## src/rtl/ps2_dir_decoder.sv

```systemverilog
// PS/2 scan-code set 2 decoder for Pac-Man direction keys (arrows + WASD) and Space pause,
// with a paced single-cycle movement strobe.
module ps2_dir_decoder #(
  parameter int unsigned STEP_DIV = 2_500_000
) (
  input  logic       clk,
  input  logic       rst,
  input  logic [7:0] ps2_data,
  input  logic       ps2_ready,
  output logic [1:0] dir,
  output logic       moving,
  output logic       step,
  output logic [3:0] held,
  output logic       paused
);
  typedef enum logic [1:0] {S_IDLE, S_EXT, S_BRK, S_EXT_BRK} state_t;

  localparam logic [23:0] CNT_LAST = 24'(STEP_DIV - 1);

  state_t      state_q, state_d;
  logic        rdy_q;
  logic        accept;
  logic [3:0]  held_q, held_d;
  logic [1:0]  dir_q, dir_d;
  logic        paused_q, paused_d;
  logic        moving_q, step_q;
  logic [23:0] cnt_q, cnt_d;
  logic        key_vld, key_brk, space_vld;
  logic [1:0]  key_idx;

  function automatic logic [1:0] first_held(input logic [3:0] h);
    if (h[0])      return 2'd0;
    else if (h[1]) return 2'd1;
    else if (h[2]) return 2'd2;
    else           return 2'd3;
  endfunction

  assign accept = ps2_ready & ~rdy_q;

  // Arrow codes only count after an E0 prefix, WASD/Space only without one.
  always_comb begin
    key_vld   = 1'b0;
    key_idx   = 2'd0;
    space_vld = 1'b0;
    key_brk   = (state_q == S_EXT_BRK) || (state_q == S_BRK);
    case (state_q)
      S_EXT, S_EXT_BRK: begin
        case (ps2_data)
          8'h75:   begin key_vld = 1'b1; key_idx = 2'd0; end
          8'h72:   begin key_vld = 1'b1; key_idx = 2'd1; end
          8'h6B:   begin key_vld = 1'b1; key_idx = 2'd2; end
          8'h74:   begin key_vld = 1'b1; key_idx = 2'd3; end
          default: ;
        endcase
      end
      default: begin
        case (ps2_data)
          8'h1D:   begin key_vld = 1'b1; key_idx = 2'd0; end
          8'h1B:   begin key_vld = 1'b1; key_idx = 2'd1; end
          8'h1C:   begin key_vld = 1'b1; key_idx = 2'd2; end
          8'h23:   begin key_vld = 1'b1; key_idx = 2'd3; end
          8'h29:   space_vld = 1'b1;
          default: ;
        endcase
      end
    endcase
  end

  always_comb begin
    state_d  = state_q;
    held_d   = held_q;
    dir_d    = dir_q;
    paused_d = paused_q;
    if (accept) begin
      if (ps2_data == 8'hE0) begin
        state_d = S_EXT;
      end else if (ps2_data == 8'hF0) begin
        state_d = ((state_q == S_EXT) || (state_q == S_EXT_BRK)) ? S_EXT_BRK : S_BRK;
      end else begin
        state_d = S_IDLE;
        if (key_vld && !key_brk && !held_q[key_idx]) begin
          held_d[key_idx] = 1'b1;
          dir_d           = key_idx;
        end else if (key_vld && key_brk) begin
          held_d[key_idx] = 1'b0;
          // Releasing the active key falls back to a still-held one; otherwise keep facing.
          if ((key_idx == dir_q) && (held_d != 4'b0000))
            dir_d = first_held(held_d);
        end
        if (space_vld && !key_brk)
          paused_d = ~paused_q;
      end
    end
  end

  always_comb begin
    cnt_d = cnt_q;
    if (!moving_q)
      cnt_d = '0;
    else if (!paused_q)
      cnt_d = (cnt_q == CNT_LAST) ? '0 : cnt_q + 24'd1;
  end

  always_ff @(posedge clk or posedge rst) begin
    if (rst) begin
      state_q  <= S_IDLE;
      rdy_q    <= 1'b0;
      held_q   <= 4'b0000;
      dir_q    <= 2'b00;
      paused_q <= 1'b0;
      moving_q <= 1'b0;
      step_q   <= 1'b0;
      cnt_q    <= '0;
    end else begin
      state_q  <= state_d;
      rdy_q    <= ps2_ready;
      held_q   <= held_d;
      dir_q    <= dir_d;
      paused_q <= paused_d;
      moving_q <= |held_d;
      step_q   <= moving_q & ~paused_q & (cnt_q == CNT_LAST);
      cnt_q    <= cnt_d;
    end
  end

  assign dir    = dir_q;
  assign moving = moving_q;
  assign step   = step_q;
  assign held   = held_q;
  assign paused = paused_q;

endmodule

```

## config.mk

```make
export PLATFORM = ihp-sg13g2
export DESIGN_NAME = ps2_dir_decoder
export DESIGN_NICKNAME = d
export VERILOG_FILES = /design/src/rtl/ps2_dir_decoder.sv
export SDC_FILE = /design/constraint.sdc
export NUM_CORES = 1
export LEC_CHECK = 0
export BUFFER_PORTS_ARGS = -buffer_cell sg13g2_buf_2
export CAP_MARGIN = 5
export CORE_MARGIN = 24
export CORE_UTILIZATION = 60
export DETAILED_ROUTE_END_ITERATION = 12
export PLACE_DENSITY = 0.8
export SLEW_MARGIN = 15
export SYNTH_ARGS = -nofsm -noshare
export SYNTH_HDL_FRONTEND = slang
export SYNTH_SLANG_ARGS = --single-unit
```

## constraint.sdc

```tcl
create_clock -name clk -period 3.6 [get_ports clk]
set_input_delay 0.72 -clock clk [delete_from_list [all_inputs] [get_ports clk]]
set_output_delay 0.72 -clock clk [all_outputs]
set_load 0.03 [all_outputs]
```

=== Word level (Yosys, flattened, before mapping) ===
Cells that the tools add are included.

* Bitwise logic cells: 10
* Order comparisons: 2
* Eq/ne operators: 17
* $add $sub $neg: 1
* Reduce and logical (&&, ||, !) cells: 19
* Multiplexer cells: 29

{| class="wikitable"
|+ Operator list
! kind !! count
|-
| 2-to-1 mux 24 bit || 3
|-
| == test 8 x 7 -> 1 bit, second input constant || 4
|-
| adder 24 x 1 -> 24 bit, second input constant || 1
|-
| == test 24 x 22 -> 1 bit, second input constant || 1
|-
| == test 8 x 5 -> 1 bit, second input constant || 3
|-
| 2-to-1 mux 4 bit || 5
|-
| == test 8 x 6 -> 1 bit, second input constant || 2
|-
| == test 8 bit, second input constant || 2
|-
| 2-to-1 mux 2 bit || 8
|-
| case mux 2 bit (3 select lines) || 2
|-
| OR reduction 4 bit || 3
|-
| 2-to-1 mux 1 bit || 9
|-
| logical AND 1 bit || 6
|-
| AND reduction 5 bit || 1
|-
| AND 4 bit || 1
|-
| == test 2 bit, second input constant || 2
|-
| inverter 1 bit || 4
|-
| inverter 4 bit || 1
|-
| OR 4 bit || 1
|-
| AND reduction 4 bit || 1
|-
| nonzero test 2 bit || 2
|-
| nonzero test 4 bit || 1
|-
| AND 1 bit || 3
|-
| less-than comparator 2 x 3 -> 1 bit, second input constant || 1
|-
| other kinds (9) || 11
|}

* Bits in registers: 36

=== Depth between registers and ports, before layout ===
Gate-level depths: netlist of the first run.

* Depth in word-level cells: 15
* Depth in mapped cells: 10
* Mapped depth without buffers: 9

=== Least setup slack after synthesis of the first run ===
OpenSTA, ideal clock, no wires.

* Kind: in2reg
* From: input port ps2_data[2]
* To: register dir_q[0], in the netlist dir[0]
* Arrival time: 2039 ps
* Setup time: 123 ps
* Slack: 1438 ps
* Required time: 3477 ps
* Stages on the path: 10
* Cell sequence: nand3b_1 > or4_1 > and2_1 > a21o_1 > buf_4 > and3_1 > o21ai_1 > a21oi_1 > o21ai_1 > mux2_1

* Cells in the longest elaborated chain, start to end: 15

{| class="wikitable"
|+ RTL lines
! element !! line !! source
|-
| from (decl) || 8 || <nowiki>input logic [7:0] ps2_data,</nowiki>
|-
| == test 8 x 6 -> 1 bit, or another cell as far along || 57 || <nowiki>case (ps2_data)</nowiki>
|-
| case mux 2 bit (3 select lines), on equally long branches || 57, 48 ||
|-
| 2-to-1 mux 2 bit || 46 || <nowiki>case (state_q)</nowiki>
|-
| less-than comparator 2 x 3 -> 1 bit (not written as such) / >= comparator 2 x 1 -> 1 bit (equally long branches) || 85 || <nowiki>held_d[key_idx] = 1'b0;</nowiki>
|-
| logical AND 1 bit (not written as such) || 85 ||
|-
| 2-to-1 mux 1 bit (not written as such) || 85 ||
|-
| demux 1 bit (select 2 bit) || 85 ||
|-
| inverter 4 bit (no source line) || - ||
|-
| AND 4 bit (no source line) || - ||
|-
| 2-to-1 mux 1 bit || 34 || <nowiki>else if (h[2]) return 2'd2;</nowiki>
|-
| 2-to-1 mux 2 bit || 33 || <nowiki>else if (h[1]) return 2'd1;</nowiki>
|-
| 2-to-1 mux 2 bit || 32 || <nowiki>if (h[0]) return 2'd0;</nowiki>
|-
| 2-to-1 mux 2 bit || 87 || <nowiki>if ((key_idx == dir_q) && (held_d != 4'b0000))</nowiki>
|-
| 2-to-1 mux 2 bit || 84 || <nowiki>end else if (key_vld && key_brk) begin</nowiki>
|-
| 2-to-1 mux 2 bit || 81 || <nowiki>if (key_vld && !key_brk && !held_q[key_idx]) begin</nowiki>
|-
| to (signal assigned) || 118 || <nowiki>dir_q <= dir_d;</nowiki>
|-
| to (decl) || 24 || <nowiki>logic [1:0] dir_q, dir_d;</nowiki>
|}

Several ways; a longest one is shown, not always the timed one. The select of a mux whose other input is x is not followed.
A chain may end at the register's enable or synchronous reset.

=== Worst setup path after layout of the first run ===
* From: input port ps2_data[1]
* To: register dir_q[0], in the netlist dir[0]

The elaborated chain is that of the path after synthesis.

==> metrics, run 1 <==
run status finished, final reports clean; Synth area leader dfrbpq_1; Pre-antenna DRT Iters 4; Min Hold Slack 275 ps; post_cts resized 0; initial drt markers 108; Sink Count 36; Worst Setup SP ps2_data[1]; Max FO, Critical Path 7; initial antenna violation count 0; clk slew on worst S/H paths 40 ps; H-tree depth 3; most frequent cells in the layout dfrbpq_1 (36), nor2_1 (35), inv_1 (19), buf_2 (19), o21ai_1 (17); slowest CP cell o21ai_1; Pwr Density 191 nW/µm²; Routed Antenna Nets 0; first-pass GRT wire length 10.9 mm; Remaining DRCs 0; max_slew headroom 86.9%; DR WL Metal4 361 µm; Die Height 129 µm; # IOs 20; Max VDD drop 2700 µV; fin. max-slew vios 0; worst reg2reg startpoint cnt_q[2]; period utilization 61.5%; fillers 305; hold violation count in the final report 0; Hold Path Class reg -> reg; Crit path arrival time 2320 ps; critical path endpoint category flop; Metal3 wire len 2.52 mm; fraction of layout cells with a size suffix above 1 10.5%; CP Launch Type primary input; Post-CTS Hold Buffers 0; setup TNS 0 ps; net count after synthesis 269; routability cong. 0.481; Root Buffer buf_4; Post-CTS Setup Bufs 0; utilization after layout 69.9%; total wire length 6.51 mm; # rows 20; Vias 1927; critical-path cell list buf_2 > nand2b_1 > a21oi_1 > nand3_1 > nand2_1 > a221oi_1 > o21ai_1 > a21oi_1 > o21ai_1 > mux2_1; #FFs+latches synth 36; top post-synthesis cells by area dfrbpq_1 (45%), nor2_1 (6.5%), o21ai_1 (3.9%); GR Overflow Total 0; post-detail-place hpwl 5.05 mm; Final nets 304; IO Port Bufs 19; Die ar. 16600 µm²; CTS tree built; post-synth top area share 45.2%; # Max-Cap Violations 0; initial core utilization 64.1%; worst slew pin tran 328 ps; crit-path max cell delay 270 ps; sequential fraction of the synthesis area 45.2%; unrepaired setup endpoints after global routing false; ys flop type dfrbpq_1; Syn Area/Cell 15.1 µm²; Core ar. 6100 µm²; fin crit period 2210 ps; crit path kind in -> reg; Vias/cell 6.53; CTS buffer count 9; Hold Crit Start paused; largest net degree at the start of global routing 9; Post-Syn Instances 258; Ys Warns 1; Antenna diodes 0; worst-skew pair later-pin latency 220 ps; Well Taps 0; Unique masters post-synth 31; pins over their fanout limit 0; Syn-to-layout area delta 9.01%; fmax 0.452 GHz; Setup violations, final 0; Wirelength per Cell 22.1 µm; number of global-route vias before repair 1843; Clock Tree Buf Depth 2; die width 129 µm; Total GRT Usage 5.84%; Critical Path RT 3700 ps; wl on Metal2 3.61 mm; Setup Skew 7.34 ps; synthesized area 3910 µm²; most common cell after layout, fill and taps aside dfrbpq_1; Pleak 0.132 µW
-- synthesized netlist by cell type, drive strengths merged (3+ instances only) --
cell and instances:
inv 15, nand3b 6, nor3 11, nor2b 6, or4 3, a21oi 15, nand2b 11, nand3 11
nand4 6, a21o 6, xor2 9, nor2 35, nor4 10, a22oi 10, and2 5, nand2 16
buf 6, xnor2 10, o21ai 17, and3 3, dfrbpq 36, or2 4, a221oi 3
-- power by group --
part | switching [µW] | internal, µW
Sequential | 6.56 | 552
Combinational | 43.4 | 22.8
Clock | 91.4 | 94.8
-- per-stage QoR --
step,setup slack (ps),std cells,power [µW],cell area [µm²]
floorplan,1440,258,609,3910
global placement,1250,282,630,4110
detailed placement,1180,282,632,4110
CTS,1410,295,816,4260
global route,1200,295,839,4260
finish,1390,295,811,4260
-- cells by family (layout without fill, tap and decap cells) --
group	after synthesis	in the layout	share of synthesized area [%]
mux	1	1	0.465
flops	36	36	45.2
compound gates	51	51	13.4
xor+xnor	19	19	7.06
buf+inv	21	58	3.44
simple gates	130	130	30.5
-- routing by layer --
metal	GRT usage [%]	vias to the layer above	share of wire (%)
Metal1	-	1004	-
Metal2	16.6	847	55
Metal3	7.66	70	39
Metal5	0	-	0.26
Metal4	0.287	6	5.5
-- cell type report --
class | instances | area (µm²) | share of cell area (%)
Clock inverter | 4 | 21.8 | 0.511
Timing Repair Buffer | 30 | 252 | 5.92
Multi-Input combinational cell | 201 | 2010 | 47.2
Sequential cell | 36 | 1760 | 41.4
Clock buffer | 9 | 131 | 3.07
Inverter | 15 | 81.6 | 1.92
-- final timing paths --
check	to	slack, ps	cells past startpoint
setup / recovery	dir[0]	1390	10
hold / removal	paused	280	1
setup reg to reg	cnt_q[23]	1750	9
hold reg to reg	paused	280	1
max in group asynchronous	cnt_q[20]	2230	4
min in group asynchronous	cnt_q[1]	840	2
-- sequential cells by signal (all words and copies together) (netlist names) --
name / count
paused: 1
cnt_q: 24
rdy_q: 1
state_q: 2
held: 4
dir: 2
moving: 1
step: 1
-- worst max-delay path, delay by kind of cell --
family / cells / cell delay, ps
compound gates: 5 / 750
buf+inv: 1 / 80
mux: 1 / 180
simple gates: 3 / 580
No activity file was read; power rests on OpenSTA's default activity.
==> run 2: changes to the inputs <==
- CORE_UTILIZATION: 60 -> 59
- PLACE_DENSITY: 0.8 -> 0.79
- clock period: 3.6 -> 2.3 ns (I/O delays scaled with it)
==> run 2 against run 1 <==
- flip-flop and latch count unchanged
- utilization decreased by 0.30 points
- clock power increased by 56%
- register-to-register slack got worse by 1100 ps
- worst setup slack got worse by 1000 ps
- combinational power increased by 54%
- first-iteration DRC count increased by 12%
- clock skew decreased by 0.98 ps
==> metrics, run 2 (synthesis gave the netlist of run 1 again) <==
run status finished, final reports clean; Critical Path RT 2400 ps (-1300 ps); area of the multi-input gates 2010 µm² (unchanged); crit-path max cell delay 280 ps (about the same); Hold Path Class reg -> reg; H-tree depth 3 (unchanged); worst slew pin tran 318 ps (-9.38 ps); fin. max-slew vios 0 (unchanged); setup TNS 0 ps (unchanged); Max VDD drop 2730 µV (+1.0%); crit path kind in -> reg; fin crit period 1950 ps; Well Taps 0 (unchanged); Vias 1917 (-0.52%); CTS tree built; utilization after layout 69.6% (-0.30 points); worst reg2reg startpoint cnt_q[2]; critical path endpoint category flop; fraction of layout cells with a size suffix above 1 10.5% (-0.036 points); initial drt markers 121 (+12%); CTS buffer count 9 (unchanged); unrepaired setup endpoints after global routing false; critical-path cell list buf_2 > nand2b_1 > a21oi_1 > nand3_1 > nand2_1 > a221oi_1 > o21ai_1 > a21oi_1 > o21ai_1 > mux2_1; Final nets 305 (+0.33%); # rows 20 (unchanged); Core ar. 6130 µm² (+0.60%); Die Height 129 µm (+0.53%); Syn-to-layout area delta 9.20%; CP Launch Type primary input; slowest CP cell o21ai_1; largest net degree at the start of global routing 9 (unchanged); worst-skew pair later-pin latency 220 ps (about the same); Crit path arrival time 2050 ps (-270 ps); Setup crit end dir[0]; Vias/cell 6.48 (-0.86%); post-detail-place hpwl 4.92 mm (-2.5%); Wirelength per Cell 21.2 µm (-4.0%); period utilization 84.7%; Worst R2R End cnt_q[23]; fillers 300 (-1.6%); Remaining DRCs 0 (unchanged); Worst Setup SP ps2_data[1]; total wire length 6.28 mm (-3.6%); most frequent cells in the layout dfrbpq_1 (36), nor2_1 (35), inv_1 (19), buf_2 (19), o21ai_1 (17); first-pass GRT wire length 10.3 mm (-5.7%); Max FO, Critical Path 7 (unchanged); die width 129 µm (+0.53%); Total GRT Usage 5.51% (-0.34 points); Post-CTS Hold Buffers 0 (unchanged); post_cts resized 0 (unchanged); most common cell after layout, fill and taps aside dfrbpq_1; Reg area 1760 µm² (unchanged); Pleak 0.135 µW (+2.8%); initial antenna violation count 0 (unchanged); Setup violations, final 0 (unchanged); pins over their fanout limit 0 (unchanged); Die ar. 16700 µm² (+1.1%); fmax 0.513 GHz; Root Buffer buf_4; Setup Skew 6.36 ps (-0.978 ps); Antenna diodes 0 (unchanged); Reg2Reg Depth 9 (unchanged); Most flops, register cnt_q; initial core utilization 63.7% (-0.38 points); max_slew headroom 87.3% (+0.37 points); # Max-Cap Violations 0 (unchanged); clk slew on worst S/H paths 40 ps (about the same); Final Power 1270 µW (+56%); GR Overflow Total 0 (unchanged); Post-CTS Setup Bufs 0 (unchanged); max reg flops 24 (unchanged); Sink Count 36 (unchanged); reg2reg setup slack 660 ps (-1090 ps); Pwr Density 297 nW/µm² (+56%); routability cong. 0.480 (-0.33%); Pre-antenna DRT Iters 4 (unchanged); # IOs 20 (unchanged); IO Port Bufs 19 (unchanged); Routed Antenna Nets 0 (unchanged); number of global-route vias before repair 1742 (-5.5%); Clock Tree Buf Depth 2 (unchanged); hold violation count in the final report 0 (unchanged)
## run 2: worst min path at each step
stage                    from        end  slack (ps)  cells past startpoint
floorplan           cnt_q[17]  cnt_q[17]         280                      2
global placement    cnt_q[17]  cnt_q[17]         290                      2
detailed placement     moving  cnt_q[20]         290                      1
CTS                    moving  cnt_q[20]         300                      1
global route        ps2_ready      rdy_q         320                      1
finish                 moving  cnt_q[20]         310                      1
## run 2: cell type report
| class | instances | share of cell area, % |
|---|---|---|
| Clock buffer | 9 | 3.06 |
| Inverter | 15 | 1.91 |
| Multi-Input combinational cell | 201 | 47.1 |
| Sequential cell | 36 | 41.3 |
| Timing Repair Buffer | 31 | 6.08 |
| Clock inverter | 4 | 0.510 |
## run 2: report_power, final
group	switching [µW]	internal (µW)
sequential	11.5	864
combinational	65.9	35.6
clock	142	148
total	219	1050
## run 2: per-stage QoR
| stage | cell area [µm²] | worst slack, ps | std cells | hold slack (ps) |
|---|---|---|---|---|
| after floorplan | 3910 | 398 | 258 | 279 |
| after global placement | 4110 | 227 | 283 | 289 |
| after detailed placement | 4110 | 154 | 283 | 294 |
| after CTS | 4270 | 386 | 296 | 305 |
| after global routing | 4270 | 198 | 296 | 317 |
| final | 4270 | 352 | 296 | 307 |
## run 2: metal layers
metal   global-route usage [%]  vias up  wire length [µm]
Metal5                       0        -                 0
Metal4                  0.0284        0               232
Metal3                    8.03       55              2570
Metal2                    14.8      851              3480
Metal1                       -     1011                 -
## run 2: critical path: cells and delay by family
kind                   cells  cell delay, ps
AOI/OAI and AO/OA          5             760
buffers and inverters      1              80
and+or+nand+nor            3             580
muxes                      1             180
==> run 3: changes to the inputs <==
- clock period: 2.3 -> 1.9 ns (I/O delays scaled with it)
==> run 3 against run 2 <==
- die area is the same
- total power grew 21%
- first-iteration DRC count grew 21%
- combinational power grew 24%
- via count grew 2.0%
- final area grew 1.6%
- clock power grew 18%
- critical path depth grew 1
- critical endpoint is now dir[1]
==> metrics, run 3 (synthesis gave the netlist of run 1 again) <==
number of global-route vias before repair 1860 (+6.8%); Critical Path RT 2000 ps (-400 ps); # Max-Cap Violations 0 (unchanged); Well Taps 0 (unchanged); clk slew on worst S/H paths 40 ps (about the same); critical-path cell list buf_2 > nand3b_1 > nor4_1 > a21o_1 > a22oi_1 > nor2_1 > o21ai_1 > a21oi_1 > buf_1 > a21oi_1 > a21oi_1; post-detail-place hpwl 5.04 mm (+2.4%); Die Height 129 µm (unchanged); Antenna diodes 0 (unchanged); Most flops, register cnt_q; Pre-antenna DRT Iters 4 (unchanged); Setup WS post-layout 181 ps (-170 ps); unrepaired setup endpoints after global routing false; fin crit period 1720 ps; CP Launch Type primary input; first-pass GRT wire length 10.6 mm (+2.3%); crit path kind in -> reg; most common cell after layout, fill and taps aside dfrbpq_1; Vias/cell 6.41 (-1.0%); wl on Metal2 3.58 mm (+3.0%); die width 129 µm (unchanged); Placed Area 4180 µm² (+1.7%); fin. max-slew vios 0 (unchanged); IO Port Bufs 19 (unchanged); # rows 20 (unchanged); pre-CTS WS -35.5 ps (-190 ps); period utilization 90.5%; Metal3 wire len 2.57 mm (+0.19%); Post-CTS Hold Buffers 0 (unchanged); crit-path max cell delay 240 ps (-40 ps); Clock Tree Buf Depth 2 (unchanged); Pwr Density 353 nW/µm² (+19%); Final Power 1530 µW (+21%); most frequent cells in the layout dfrbpq_1 (36), nor2_1 (35), buf_2 (21); CP bufs+invs 2 (+1); Wirelength per Cell 21.1 µm (-0.68%); Syn-to-layout area delta 11.0%; Root Buffer buf_4; Die ar. 16700 µm² (unchanged); initial core utilization 63.7% (unchanged); GR Overflow Total 0 (unchanged); Crit path arrival time 1820 ps (-230 ps); total wire length 6.42 mm (+2.3%); initial drt markers 147 (+21%); Vias 1955 (+2.0%); pins over their fanout limit 0 (unchanged); Core ar. 6130 µm² (unchanged); Remaining DRCs 0 (unchanged); # IOs 20 (unchanged); Pleak 0.131 µW (-3.0%); post_cts resized 0 (unchanged); crit-path leading delay family compound AO/OA/AOI/OAI gates; Total GRT Usage 5.58% (+0.074 points); fmax 0.582 GHz; Top cell by count, worst path a21oi_1; Hold Path Class in -> reg; slowest CP cell nor4_1; DR WL Metal4 269 µm (+16%); worst slew pin tran 254 ps (-64.3 ps); Max FO, Critical Path 5 (-2); hold violation count in the final report 0 (unchanged); critical path endpoint category flop; Setup violations, final 0 (unchanged); max reg flops 24 (unchanged); CTS buffer count 9 (unchanged); Post-CTS Setup Bufs 0 (unchanged); fillers 295 (-1.7%); setup TNS 0 ps (unchanged); routability cong. 0.483 (+0.65%); H-tree depth 3 (unchanged); reg2reg setup slack 230 ps (-430 ps); Final nets 314 (+3.0%); initial antenna violation count 0 (unchanged); largest net degree at the start of global routing 9 (unchanged); fraction of layout cells with a size suffix above 1 10.8% (+0.35 points); Max VDD drop 1670 µV (-39%); Routed Antenna Nets 0 (unchanged); max_slew headroom 89.9% (+2.6 points); run status finished, final reports clean; Setup Skew 1.54 ps (-4.82 ps); Sink Count 36 (unchanged); CTS tree built; worst-skew pair later-pin latency 220 ps (about the same); Finished Cell Area 4330 µm² (+1.6%)
## run 3: cell type report
class,instances,area [µm²],share of cell area [%]
Multi-Input combinational cell,201,2010,46.3
Inverter,15,81.6,1.88
Clock inverter,4,21.8,0.502
Timing Repair Buffer,40,328,7.58
Sequential cell,36,1760,40.7
Clock buffer,9,131,3.01
## run 3: worst paths after layout
check | from | to | depth (start not counted)
max | ps2_data[2] | dir[1] | 11
min | ps2_ready | rdy_q | 1
max reg2reg | cnt_q[2] | cnt_q[23] | 9
min reg2reg | moving | cnt_q[20] | 1
max in group asynchronous | rst | cnt_q[8] | 4
min in group asynchronous | rst | cnt_q[22] | 2
## run 3: routing by layer
metal   track usage [%]  up-vias  part of all wire (%)
Metal5                0        -                     0
Metal3             7.99       69                    40
Metal1                -     1031                     -
Metal4           0.0852        0                   4.2
Metal2             15.1      855                    56
## run 3: report_power, final
group	internal, µW	switching [µW]
Clock	179	163
Combinational	45.5	81.0
Sequential	1050	13.7
## run 3: stage by stage
step,hold WS (ps),std cells,utilization [%]
global placement,293,292,68.2
detailed placement,298,292,68.2
global route,244,305,70.7
CTS,257,305,70.7
finish,264,305,70.7
floorplan,279,258,-
## run 3: worst reg2reg max path, stage by stage, from the launching register on
cell and delay [ps]:
dfrbpq_1 210, and2_1 110, nand4_1 170, or4_1 280
nor3_2 160, nand2_1 110, nor4_1 220, nand2_1 110
xor2_1 120, nor2_1 60
